`config.mk`:
```
export PLATFORM = ihp-sg13g2
export DESIGN_NAME = spi_master_flat
export DESIGN_NICKNAME = d
export VERILOG_FILES = /design/src/rtl/spi_master_if.sv /design/src/rtl/spi_master.sv /design/src/flat_wrapper.sv
export SDC_FILE = /design/constraint.sdc
export NUM_CORES = 1
export LEC_CHECK = 0
export BUFFER_PORTS_ARGS = -buffer_cell sg13g2_buf_2
export CAP_MARGIN = 0
export CELL_PAD_IN_SITES_DETAIL_PLACEMENT = 1
export CELL_PAD_IN_SITES_GLOBAL_PLACEMENT = 1
export CORE_MARGIN = 20
export CORE_UTILIZATION = 51
export CTS_BUF_LIST = sg13g2_buf_4
export DETAILED_ROUTE_END_ITERATION = 8
export GPL_ROUTABILITY_DRIVEN = 0
export PLACE_DENSITY_LB_ADDON = 0.1
export SETUP_SLACK_MARGIN = 0.4
export SLEW_MARGIN = 20
export SYNTH_ARGS = -nofsm -noshare
export SYNTH_HDL_FRONTEND = slang
export SYNTH_SLANG_ARGS = --single-unit
```
`constraint.sdc`:
```
create_clock -name clk -period 1.93 [get_ports clk]
set_input_delay 0.386 -clock clk [delete_from_list [all_inputs] [get_ports clk]]
set_output_delay 0.386 -clock clk [all_outputs]
set_load 0.02 [all_outputs]
```
`src/rtl/spi_master_if.sv`:
```
// spi_master_if: host request/response signals and serial lines of spi_master
interface spi_master_if;
  logic       start;
  logic [1:0] cmd;
  logic [7:0] wdata;
  logic       ready;
  logic       done;
  logic [7:0] rdata;
  logic       rdata_valid;
  logic       SS_n;
  logic       MOSI;
  logic       MISO;
  modport master (
    input  start, cmd, wdata, MISO,
    output ready, done, rdata, rdata_valid, SS_n, MOSI
  );
  modport slave (
    output start, cmd, wdata, MISO,
    input  ready, done, rdata, rdata_valid, SS_n, MOSI
  );
endinterface

```
`src/rtl/spi_master.sv`:
```
// spi_master: host-to-SPI framer, 10-bit command frame plus 8-bit response for read-data.
// SPI_MASTER_AUTO_RD_EN: cmd=10 automatically chains a {11,8'h00} read-data frame.
module spi_master #(
  parameter int TURN_CYCLES = 2,
  parameter int GAP_CYCLES  = 1
) (
  input logic clk,
  input logic rst,
  spi_master_if.master bus
);
  localparam int CW = $clog2(TURN_CYCLES + GAP_CYCLES + 10);
  typedef enum logic [2:0] {IDLE, LEAD, SHIFT_OUT, TURN, SHIFT_IN, GAP} state_t;
  state_t state, state_n;
  logic [CW-1:0] cnt, cnt_n;
  logic [9:0] sreg, sreg_n;
  logic [7:0] shreg, shreg_n, rdata, rdata_n;
  logic rd, rd_n, chain, chain_n;
  logic ss_n, ss_n_n, mosi, mosi_n, ready, ready_n, done, done_n, valid, valid_n;
  logic last;
  assign last = cnt == '0;
  assign bus.SS_n = ss_n;
  assign bus.MOSI = mosi;
  assign bus.ready = ready;
  assign bus.done = done;
  assign bus.rdata = rdata;
  assign bus.rdata_valid = valid;
  always_comb begin
    state_n = state;
    cnt_n = cnt;
    sreg_n = sreg;
    shreg_n = shreg;
    rdata_n = rdata;
    rd_n = rd;
    chain_n = chain;
    ss_n_n = ss_n;
    mosi_n = mosi;
    ready_n = ready;
    done_n = 1'b0;
    valid_n = 1'b0;
    unique case (state)
      IDLE: if (bus.start) begin
        sreg_n = {bus.cmd, bus.wdata};
        rd_n = bus.cmd == 2'b11;
        ready_n = 1'b0;
        state_n = LEAD;
`ifdef SPI_MASTER_AUTO_RD_EN
        chain_n = bus.cmd == 2'b10;
`endif
      end
      LEAD: begin
        ss_n_n = 1'b0;
        mosi_n = sreg[9];
        cnt_n = CW'(9);
        state_n = SHIFT_OUT;
      end
      SHIFT_OUT: begin
        mosi_n = sreg[9];
        sreg_n = {sreg[8:0], 1'b0};
        cnt_n = last ? (rd ? CW'(TURN_CYCLES - 1) : '0) : cnt - 1'b1;
        state_n = last ? (rd ? TURN : GAP) : SHIFT_OUT;
      end
      TURN: begin
        mosi_n = 1'b0;
        cnt_n = last ? CW'(7) : cnt - 1'b1;
        state_n = last ? SHIFT_IN : TURN;
      end
      SHIFT_IN: begin
        shreg_n = {shreg[6:0], bus.MISO};
        cnt_n = last ? '0 : cnt - 1'b1;
        state_n = last ? GAP : SHIFT_IN;
      end
      GAP: begin
        cnt_n = cnt + 1'b1;
        if (last) begin
          ss_n_n = 1'b1;
          mosi_n = 1'b0;
          done_n = !chain;
          valid_n = rd && !chain;
          rdata_n = rd ? shreg : rdata;
        end
        // the chained read-data frame restarts here exactly as if freshly accepted
        if (cnt == CW'(GAP_CYCLES)) begin
          cnt_n = '0;
          sreg_n = chain ? {2'b11, 8'h00} : sreg;
          rd_n = chain ? 1'b1 : rd;
          chain_n = 1'b0;
          ready_n = !chain;
          state_n = chain ? LEAD : IDLE;
        end
      end
      default: state_n = IDLE;
    endcase
  end
  always_ff @(posedge clk)
    if (rst) begin
      state <= IDLE;
      cnt <= '0;
      sreg <= '0;
      shreg <= '0;
      rdata <= '0;
      rd <= 1'b0;
      chain <= 1'b0;
      ss_n <= 1'b1;
      mosi <= 1'b0;
      ready <= 1'b1;
      done <= 1'b0;
      valid <= 1'b0;
    end else begin
      state <= state_n;
      cnt <= cnt_n;
      sreg <= sreg_n;
      shreg <= shreg_n;
      rdata <= rdata_n;
      rd <= rd_n;
      chain <= chain_n;
      ss_n <= ss_n_n;
      mosi <= mosi_n;
      ready <= ready_n;
      done <= done_n;
      valid <= valid_n;
    end
endmodule

```
`src/flat_wrapper.sv`:
```
// flat-port wrapper written by rule: the top's interface ports become plain ports
module spi_master_flat 
#(
  parameter int TURN_CYCLES = 2,
  parameter int GAP_CYCLES  = 1
)
  (clk, rst, bus_start, bus_cmd, bus_wdata, bus_MISO, bus_ready, bus_done, bus_rdata, bus_rdata_valid, bus_SS_n, bus_MOSI);
  spi_master_if bus_i ();
  input logic clk;
  input logic rst;
  input wire logic [$bits(bus_i.start)-1:0] bus_start;
  input wire logic [$bits(bus_i.cmd)-1:0] bus_cmd;
  input wire logic [$bits(bus_i.wdata)-1:0] bus_wdata;
  input wire logic [$bits(bus_i.MISO)-1:0] bus_MISO;
  output wire logic [$bits(bus_i.ready)-1:0] bus_ready;
  output wire logic [$bits(bus_i.done)-1:0] bus_done;
  output wire logic [$bits(bus_i.rdata)-1:0] bus_rdata;
  output wire logic [$bits(bus_i.rdata_valid)-1:0] bus_rdata_valid;
  output wire logic [$bits(bus_i.SS_n)-1:0] bus_SS_n;
  output wire logic [$bits(bus_i.MOSI)-1:0] bus_MOSI;
  assign bus_i.start = bus_start;
  assign bus_i.cmd = bus_cmd;
  assign bus_i.wdata = bus_wdata;
  assign bus_i.MISO = bus_MISO;
  assign bus_ready = bus_i.ready;
  assign bus_done = bus_i.done;
  assign bus_rdata = bus_i.rdata;
  assign bus_rdata_valid = bus_i.rdata_valid;
  assign bus_SS_n = bus_i.SS_n;
  assign bus_MOSI = bus_i.MOSI;
  spi_master #(.TURN_CYCLES(TURN_CYCLES), .GAP_CYCLES(GAP_CYCLES)) u_core (.clk(clk), .rst(rst), .bus(bus_i));
endmodule
```
; ---- Word level (Yosys, flattened, before mapping)
; Cells that the tools add are included.
[totals]
reg_bits = 39
latch_bits = 0
ramBits = 0
mem_bits_ro = 0
word_cells = 65
memories = 0
[op_classes]
addsub = 2
multipliers = 0
n_div = 0
n_lt_le_gt_ge = 0
eq_ne = 10
n_shift = 0
n_mux = 24
n_bitwise = 2
n_reduce_logical = 16
[op_table]
columns = operator, n
row1 = case mux 10 bit (2 select lines), 1
row2 = case mux 4 bit (5 select lines), 1
row3 = case mux 3 bit (6 select lines), 1
row4 = 2-to-1 mux 4 bit, 4
row5 = 2-to-1 mux 3 bit, 5
row6 = 2-to-1 mux 10 bit, 1
row7 = 2-to-1 mux 1 bit, 8
row8 = AND reduction 4 bit, 2
row9 = equality test 3 x 2 -> 1 bit (second input constant), 2
row10 = equality test 3 bit (second input constant), 2
row11 = AND reduction 2 bit, 3
row12 = AND reduction 3 bit, 2
row13 = nonzero test 3 bit, 2
row14 = nonzero test 5 bit, 1
row15 = adder 4 x 1 -> 4 bit (second input constant), 1
row16 = equality test 4 x 1 -> 1 bit (second input constant), 1
row17 = logical NOT 4 bit, 1
row18 = != test 2 x 1 -> 1 bit (second input constant), 2
row19 = case mux 1 bit (2 select lines), 2
row20 = nonzero test 2 bit, 2
row21 = subtractor 4 x 1 -> 4 bit (second input constant), 1
row22 = equality test 3 x 1 -> 1 bit (second input constant), 1
row23 = logical NOT 3 bit, 1
row24 = case mux 1 bit (3 select lines), 1
row25 = other kinds (5), 6

; ---- Logic depth before layout (Yosys ltp)
; Gate-level depths: netlist of the first run.
[depth]
ltp_word = 4
ltp_mapped = 7

; ---- Worst setup path before layout of the first run
; Ideal clock, no wire load.
[synth_path]
path_kind = reg-to-reg
from = register u_core.cnt[0]
to = register u_core.rdata[0] (netlist: u_core.bus.rdata[0])
t_arrival_ns = 1.016
required_time_ns = 1.800
setup_slack_ns = 0.783
path_stages_with_launch = 8
n_path_buf = 2
period_less_slack_ns = 1.147
cell_sequence = dfrbpq_1 > buf_16 > nor4_2 > nand3_1 > or2_1 > buf_4 > nand2_1 > a21oi_2
[synth_via]
elab_chain_cells = 2
[synth_lines]
columns = item, line_no
row1 = start: declaration, spi_master.sv:14  ; logic [CW-1:0] cnt, cnt_n;
row2 = start signal: assignment, spi_master.sv:110  ; cnt <= cnt_n;
row3 = logical NOT 4 bit, spi_master.sv:20  ; assign last = cnt == '0;
row4 = AND reduction 3 bit (no line), --
row5 = end signal: assignment, spi_master.sv:113  ; rdata <= rdata_n;
row6 = end: declaration, spi_master.sv:16  ; logic [7:0] shreg, shreg_n, rdata, rdata_n;
; No other way between the ends.
; A chain may end at the register's enable or synchronous reset.

; ---- Worst setup path after layout of the first run
[layout_path]
from = register u_core.cnt[1]
to = register u_core.rdata[5] (netlist: u_core.bus.rdata[5])
; Same word-level chain as after synthesis.

==> impl_metrics.tcl, run 1 <==
set metrics [dict create \
    pwr-share-seq_pct 59.5 \
    worstSetupPathDepth 5 \
    final_common_cell "nand2_1" \
    crit_end "u_core.bus.rdata[5]$_SDFFE_PP0P_" \
    grt_usage_pct 6.42 \
    drive_above_1_share_pct 14.6 \
    finalHoldViolCount 0 \
    netlist_instances 238 \
    synth_warnings 1 \
    nWellTaps 0 \
    diodes 0 \
    cts_setup_buffers 0 \
    tightest_slew_ps 353 \
    p_int_mw 1.62 \
    min_path_type "flop to flop" \
    grt_pass1_wl_mm 11.5 \
    crit_family "simple AND/OR/NAND/NOR gates" \
    slew_headroom_pct 85.9 \
    htree_num_levels 3 \
    crit_chain "nor4_2, nand3_1, nor2_2, nand2_1, a21oi_2" \
    fin_nets 330 \
    leakagePower_nw 154 \
    swShare_pct 24.5 \
    clkSinkCount 39 \
    place_area_um2 4290 \
    crit_start "u_core.cnt[1]$_SDFFE_PP0P_" \
    r2r-start "u_core.cnt[1]$_SDFFE_PP0P_" \
    path_buf_inv 0 \
    drv_slew 0 \
    clockRootBuffer "buf_4" \
    crit_path_start_kind "flop" \
    yosys_register_bits 39 \
    grt_start_max_net_pins 9 \
    pwr-share-clk_pct 16.2 \
    syn_area_per_cell_um2 16.0 \
    power.switching_uw 528 \
    viasPerCell 5.46 \
    grt_setup_unrepaired "false" \
    synth-seq-area-share_pct 50.2 \
    synth_area_um2 3800 \
    ctsHoldBuffers 0 \
    maxCapViolCount 0 \
    final_cells 315 \
    period_share_pct 67.6 \
    ctsLongestPathBuffers 2 \
    cts_tree "done" \
    cts.clk_slew.worst_paths_ps 40 \
    max_stage_delay_ps 280 \
    ff2ff_setup_slack_ps 630 \
    antenna_found_initial 0 \
    dr_total_vias 1721 \
    setup_viol 0 \
    min_period_ps 1300 \
    dpl.hpwl_mm 5.40 \
    worst-endpoint-arrival_ps 1400 \
    fp-row-count 22 \
    dp.cells 305 \
    dr.pass1.iters 4 \
    drt-initial-drc-count 67 \
    drc 0 \
    p_per_area_nw_per_um2 486 \
    cp.required_ps 2020 \
    fp.dieH_um 126 \
    overflow 0 \
    ff2ff_path_depth 5 \
    max_freq_mhz 767 \
    wirelength_mm 6.97 \
    detail-route-antenna-nets 0 \
    finClkSkew_ps 3.17 \
    die_area_um2 16000 \
    cpMaxStageDelayCell "nor4_2" \
    synthDistinctLibCells 31 \
    layout.cells.most_common_list "40 x nand2_1, 39 x dfrbpq_1, 39 x tiehi" \
    die_w_um 126 \
    initial_core_util_pct 53.2 \
    clk_latency_ps 220 \
    power_frac_comb_pct 24.3 \
    drv_fanout 0 \
    path_class "flop to flop" \
    core_area_um2 7150 \
    hold_depth 2 \
    status "complete, no violations" \
    pin_count 27 \
    grt_pass1_vias 1895 \
    cts_resized 0 \
    final_area_um2 4420 \
    fin_setup_tns_ps 0 \
    numCtsBuffers 9 \
    timing.rr.end "u_core.bus.rdata[5]$_SDFFE_PP0P_" \
    wl_per_cell_um 22.1 \
    cp_max_fo 8 \
    port_buffers 26 \
    ir_drop_v 0.00292 \
    cp-end-kind "flop" \
    area_delta_synth_final_pct 16.3 \
]
-- power by group through the flow --
stage	combinational [mW]	sequential (mW)	clock, mW
after floorplan	0.440	1.27	0
after CTS	0.522	1.28	0.359
after global placement	0.508	1.29	0
after global routing	0.581	1.29	0.390
after detailed placement	0.518	1.29	0
final	0.522	1.28	0.349
-- stage by stage --
step	hold WS (ps)	util [%]	worst slack, ps	total power, mW
6_report	301	61.9	626	2.15
5_1_grt	312	61.9	468	2.26
4_1_cts	301	61.9	632	2.16
3_5_place_dp	291	60.0	650	1.81
3_3_place_gp	284	60.0	697	1.80
2_1_floorplan	273	-	783	1.71
-- sequential cells by signal, summed over array words and instances (netlist names) --
name	flops
u_core.shreg	8
u_core.bus.rdata	8
u_core.bus.rdata_valid	1
u_core.bus.MOSI	1
u_core.sreg	10
u_core.cnt	4
u_core.bus.SS_n	1
u_core.state	3
u_core.rd	1
u_core.bus.done	1
u_core.bus.ready	1
-- cell type report --
type,instances,area (um2)
sequential,39,1910
fill,508,2720
tie,39,283
clock buffer,9,131
timing repair buffer,44,367
clock inverter,1,5.44
inverter,5,27.2
multi-input combinational,178,1700
-- cell usage after synthesis, drive strengths merged --
cell | count | area [um2]
nand2 | 40 | 290
a221oi | 4 | 58.1
a22oi | 1 | 10.8
buf | 15 | 158
nor3 | 17 | 161
mux2 | 9 | 163
dfrbpq | 39 | 1910
nor2b | 8 | 72.6
a21o | 1 | 12.7
o21ai | 9 | 81.6
a21oi | 27 | 288
nand4 | 2 | 21.8
nor4 | 4 | 54.4
or4 | 1 | 14.5
or2 | 4 | 36.3
inv | 5 | 27.2
or3 | 3 | 38.1
nand2b | 6 | 54.4
nand3 | 5 | 45.4
xor2 | 1 | 14.5
and2 | 3 | 27.2
nor2 | 31 | 229
nand3b | 2 | 25.4
tiehi | 1 | 7.26
-- logic make-up after synthesis --
| kind of cell | count (synthesis) | share of synthesized area, % |
|---|---|---|
| buffers and inverters | 20 | 4.87 |
| xor gates and xnor gates | 1 | 0.382 |
| DFF | 39 | 50.2 |
| and+or+nand+nor | 126 | 28.1 |
| muxes | 9 | 4.29 |
| other | 1 | 0.191 |
| AOI/OAI and AO/OA | 42 | 11.9 |
-- worst min path at each step --
stage,startpoint,endpoint,slack [ps]
finish,u_core.shreg[7]$_SDFFE_PP0P_,u_core.bus.rdata[7]$_SDFFE_PP0P_,300
global route,u_core.shreg[7]$_SDFFE_PP0P_,u_core.bus.rdata[7]$_SDFFE_PP0P_,310
CTS,u_core.shreg[7]$_SDFFE_PP0P_,u_core.bus.rdata[7]$_SDFFE_PP0P_,300
detailed placement,u_core.sreg[0]$_SDFFE_PP0P_,u_core.sreg[0]$_SDFFE_PP0P_,290
global placement,u_core.sreg[0]$_SDFFE_PP0P_,u_core.sreg[0]$_SDFFE_PP0P_,280
floorplan,u_core.sreg[0]$_SDFFE_PP0P_,u_core.sreg[0]$_SDFFE_PP0P_,270
-- worst reg2reg max path: cells and delay by family, from the launching register on --
family	cells	stage delay, ps
AOI/OAI and AO/OA	1	70
DFF	1	230
and+or+nand+nor	4	880
-- metal layers --
layer / wire, um / GRT usage, %
Metal2: 4100 / 17.4
Metal5: 0 / 0
Metal3: 2730 / 9.18
Metal4: 143 / 0.179
No activity file was read; power rests on OpenSTA's default activity.
==> run 2, diff against run 1 <==
Settings changed: CORE_UTILIZATION 51 to 43.
Clock period 1.93 ns to 1.2 ns, I/O delays scaled along.
==> impl_metrics.tcl, run 2 (same netlist as run 1, synthesis figures left out) <==
set metrics [dict create \
    grt_setup_unrepaired "true" \
    tightest_slew_ps 194 \
    grt_start_max_net_pins 9 \
    initial_core_util_pct 44.8 \
    cp.required_ps 1310 \
    detail-route-antenna-nets 0 \
    wl_per_cell_um 24.6 \
    fill_cells 558 \
    drt-initial-drc-count 154 \
    clkSinkCount 39 \
    cts.clk_slew.worst_paths_ps 50 \
    min_path_type "primary input to flop" \
    dr_total_vias 1993 \
    grt_pass1_vias 2032 \
    hp-start "bus_MISO" \
    crit_start "u_core.cnt[2]$_SDFFE_PP0P_" \
    fin_nets 370 \
    setup_viol 0 \
    clockRootBuffer "buf_4" \
    antenna_found_initial 0 \
    ctsHoldBuffers 0 \
    layout.cells.most_common_list "39 x tiehi, 27 x buf_2, 27 x buf_1" \
    cts_tree "done" \
    cp_max_fo 8 \
    drc 0 \
    drv_slew 0 \
    numCtsBuffers 9 \
    status "complete, no violations" \
    slew_headroom_pct 92.3 \
    grt_usage_pct 6.58 \
    top_layer "Metal4" \
    maxCapViolCount 0 \
    ir_drop_v 0.00640 \
    wirelength_mm 8.88 \
    fp.dieH_um 134 \
    htree_num_levels 3 \
    drive_above_1_share_pct 39.6 \
    period_share_pct 92.1 \
    die_area_um2 18000 \
    core_area_um2 8490 \
    fp-row-count 24 \
    min_period_ps 1110 \
    worst-endpoint-arrival_ps 1210 \
    wl_metal3_mm 3.23 \
    finalHoldViolCount 0 \
    viasPerCell 5.52 \
    leakagePower_nw 186 \
    port_buffers 26 \
    dr.pass1.iters 4 \
    r2r-start "u_core.cnt[2]$_SDFFE_PP0P_" \
    pin_count 27 \
    top_regs "u_core.sreg: 10 flops, u_core.bus.rdata: 8 flops, u_core.shreg: 8 flops" \
    largest_register_ffs 10 \
    dr_wl_metal4_um 91 \
    final_util_pct 65.0 \
    crit_path_start_kind "flop" \
    fin_setup_tns_ps 0 \
    final_common_cell "tiehi" \
    cp-end-kind "flop" \
    metal2Wirelength_mm 5.55 \
    path_class "flop to flop" \
    drv_fanout 0 \
    regMostFlops "u_core.sreg" \
    dpl.hpwl_mm 5.82 \
    overflow 0 \
    die_w_um 134 \
    max_freq_mhz 904 \
    p_per_area_nw_per_um2 767 \
    grt_pass1_wl_mm 13.0 \
    nWellTaps 0 \
    ctsLongestPathBuffers 2 \
    area_delta_synth_final_pct 45.0 \
    clk_latency_ps 240 \
    diodes 0 \
    finClkSkew_ps 12.0 \
]
==> run 2: cell count changes in the layout (fill, tap and decap cells not counted), sizes merged <==
cell  previous run  this run
inv              6        12
buf             53        93
==> run 2: routing by layer <==
layer	track usage, %	vias up
Metal5	0	-
Metal4	0	0
Metal3	8.67	18
Metal2	19.0	934
Metal1	-	1041
==> run 2: layout make-up <==
cell class | instances | area, um2 | share of cell area, %
Clock buffer | 9 | 131 | 2.37
Clock inverter | 7 | 38.1 | 0.691
Inverter | 5 | 27.2 | 0.493
Multi-Input combinational cell | 178 | 1930 | 34.9
Sequential cell | 39 | 1940 | 35.1
Tie cell | 39 | 283 | 5.13
Timing Repair Buffer | 84 | 1170 | 21.3
==> run 2: worst max-delay path: stages (launching register included) <==
cell and delay, ps:
dfrbpq_2 210, nor4_2 190, nand3_1 170, buf_2 120, nor2_2 70, buf_8 110
nand2_2 60, a21oi_2 60
==> run 2: power breakdown <==
part           switching [mW]  internal [mW]  total, mW
registers              0.0841           1.98       2.06
clock network           0.337          0.293      0.630
logic                   0.699          0.841       1.54
==> run 2: through the flow <==
| step | setup WS, ps | total power, mW | hold WS, ps | instance area (um2) | cells |
|---|---|---|---|---|---|
| 4_1_cts | 128 | 3.99 | 170 | 5080 | 354 |
| 3_5_place_dp | 47.4 | 3.00 | 292 | 4410 | 317 |
| 5_1_grt | 4.62 | 4.41 | 157 | 5520 | 361 |
| 6_report | 94.3 | 4.23 | 177 | 5520 | 361 |
| 3_3_place_gp | 68.9 | 2.98 | 288 | 4410 | 317 |
| 2_1_floorplan | 88.5 | 2.85 | 277 | 4190 | 276 |
==> run 2: repair_timing <==
action                     in CTS  in global routing
setup endpoints to repair      40                 50
resized for setup              57                 50
pin swaps                      20                 15
setup buffers                  21                  7
==> run 2: final timing paths <==
check,to,slack [ps],cells past startpoint
setup / recovery,u_core.bus.rdata[0]$_SDFFE_PP0P_,90,7
hold / removal,u_core.shreg[0]$_SDFFE_PP0P_,180,3
setup reg to reg,u_core.bus.rdata[0]$_SDFFE_PP0P_,90,7
hold reg to reg,u_core.sreg[1]$_SDFFE_PP0P_,310,2
==> run 3, diff against run 2 <==
Settings changed: CORE_MARGIN 20 to 22.
==> impl_metrics.tcl, run 3 (same netlist as run 1, synthesis figures left out) <==
set metrics [dict create \
    status "complete, no violations" \
    wl_per_cell_um 27.0 \
    core_area_um2 8490 \
    worst-endpoint-arrival_ps 1300 \
    p_per_area_nw_per_um2 776 \
    hp-start "bus_MISO" \
    maxCapViolCount 0 \
    die_area_um2 19100 \
    fin_nets 381 \
    path_class "flop to flop" \
    drt-initial-drc-count 171 \
    dr_total_vias 2120 \
    overflow 0 \
    htree_num_levels 3 \
    ctsLongestPathBuffers 2 \
    dpl.hpwl_mm 6.05 \
    ctsHoldBuffers 0 \
    min_path_type "primary input to flop" \
    ir_drop_v 0.00524 \
    crit_path_start_kind "flop" \
    dr.pass1.iters 4 \
    die_w_um 138 \
    final_area_um2 5470 \
    pin_count 27 \
    min_to "u_core.shreg[0]$_SDFFE_PP0P_" \
    drc 0 \
    nWellTaps 0 \
    tightest_slew_ps 207 \
    viasPerCell 5.70 \
    initial_core_util_pct 44.8 \
    clockRootBuffer "buf_4" \
    period_share_pct 98.3 \
    cts_tree "done" \
    cts.clk_slew.worst_paths_ps 60 \
    final_common_cell "tiehi" \
    cp.required_ps 1320 \
    drv_slew 0 \
    whs_ps 183 \
    place_area_um2 4470 \
    largest_register_ffs 10 \
    layout.cells.most_common_list "39 x tiehi, 35 x buf_2, 33 x buf_1" \
    grt_setup_unrepaired "true" \
    finalPower_mw 4.24 \
    final_util_pct 64.4 \
    ff2ff_setup_slack_ps 20 \
    leakagePower_nw 182 \
    grt_pass1_vias 2092 \
    min_period_ps 1180 \
    timing.rr.end "u_core.cnt[1]$_SDFFE_PP0P_" \
    ff2ff_path_depth 8 \
    drive_above_1_share_pct 40.6 \
    grt_pass1_wl_mm 13.9 \
    wirelength_mm 10.1 \
    fp.dieH_um 138 \
    clk_latency_ps 240 \
    cp-end-kind "flop" \
    area_delta_synth_final_pct 43.9 \
    fin_setup_tns_ps 0 \
    max_freq_mhz 848 \
    regMostFlops "u_core.sreg" \
    dp.cells 319 \
    cp_max_fo 3 \
    numCtsBuffers 9 \
    fin_ws_ps 20.2 \
    drv_fanout 0 \
    grt_start_max_net_pins 9 \
    clkSinkCount 39 \
    setup_viol 0 \
    pre_cts_ws_ps 32.0 \
    r2r-start "u_core.cnt[2]$_SDFFE_PP0P_" \
    grt_usage_pct 6.45 \
    slew_headroom_pct 91.8 \
    fill_cells 582 \
    detail-route-antenna-nets 0 \
    finClkSkew_ps 15.3 \
    hold_depth 3 \
    top_regs "u_core.sreg: 10 flops, u_core.bus.rdata: 8 flops, u_core.shreg: 8 flops" \
    finalHoldViolCount 0 \
    antenna_found_initial 0 \
    fp-row-count 24 \
    diodes 0 \
    port_buffers 26 \
    final_cells 372 \
]
==> run 3: where the power goes <==
group          internal, mW  switching, mW  total (mW)
combinational         0.786          0.758        1.54
sequential             1.98         0.0865        2.06
clock                 0.293          0.343       0.637
==> run 3: cell type report <==
cell class                      count  area, um2  area share, %
Sequential cell                    39       1940           35.4
Clock inverter                      7       38.1          0.696
Multi-Input combinational cell    178       1910           35.0
Timing Repair Buffer               95       1140           20.8
Inverter                            5       27.2          0.497
Clock buffer                        9        131           2.39
Tie cell                           39        283           5.17
==> run 3: worst max-delay path by stage <==
| stage | from | end | slack (ps) | depth (start not counted) |
|---|---|---|---|---|
| after floorplan | u_core.cnt[0]$_SDFFE_PP0P_ | u_core.bus.rdata[0]$_SDFFE_PP0P_ | 90 | 7 |
| after global placement | u_core.cnt[2]$_SDFFE_PP0P_ | u_core.bus.rdata[7]$_SDFFE_PP0P_ | 70 | 5 |
| after detailed placement | u_core.cnt[2]$_SDFFE_PP0P_ | u_core.bus.rdata[5]$_SDFFE_PP0P_ | 30 | 5 |
| after CTS | u_core.cnt[2]$_SDFFE_PP0P_ | u_core.bus.rdata[3]$_SDFFE_PP0P_ | 110 | 7 |
| after global routing | u_core.cnt[2]$_SDFFE_PP0P_ | u_core.cnt[1]$_SDFFE_PP0P_ | -60 | 8 |
| final | u_core.cnt[2]$_SDFFE_PP0P_ | u_core.cnt[1]$_SDFFE_PP0P_ | 20 | 8 |
==> run 3: routing by layer <==
layer   part of all wire, %  vias up  routed length, um  track usage [%]
Metal5                    0        -                  0                0
Metal4                  5.0        0                498           0.0487
Metal1                    -     1060                  -                -
Metal2                   59      994               5940             18.7
Metal3                   36       66               3610             8.44
==> run 3: timing repair <==
| item | in CTS | in global routing |
|---|---|---|
| setup buffers | 20 | 17 |
| resized for setup | 59 | 42 |
| gates cloned | 0 | 0 |
| pin swaps | 33 | 18 |
| setup endpoints to repair | 39 | 50 |
==> run 3: worst max-delay path: stages, from the launching register on <==
cell and delay, ps:
dfrbpq_2 200, nor4_2 130, buf_2 130, nand2b_1 110
buf_2 110, buf_1 80, nand3b_1 90, nor2_1 50
or3_1 150
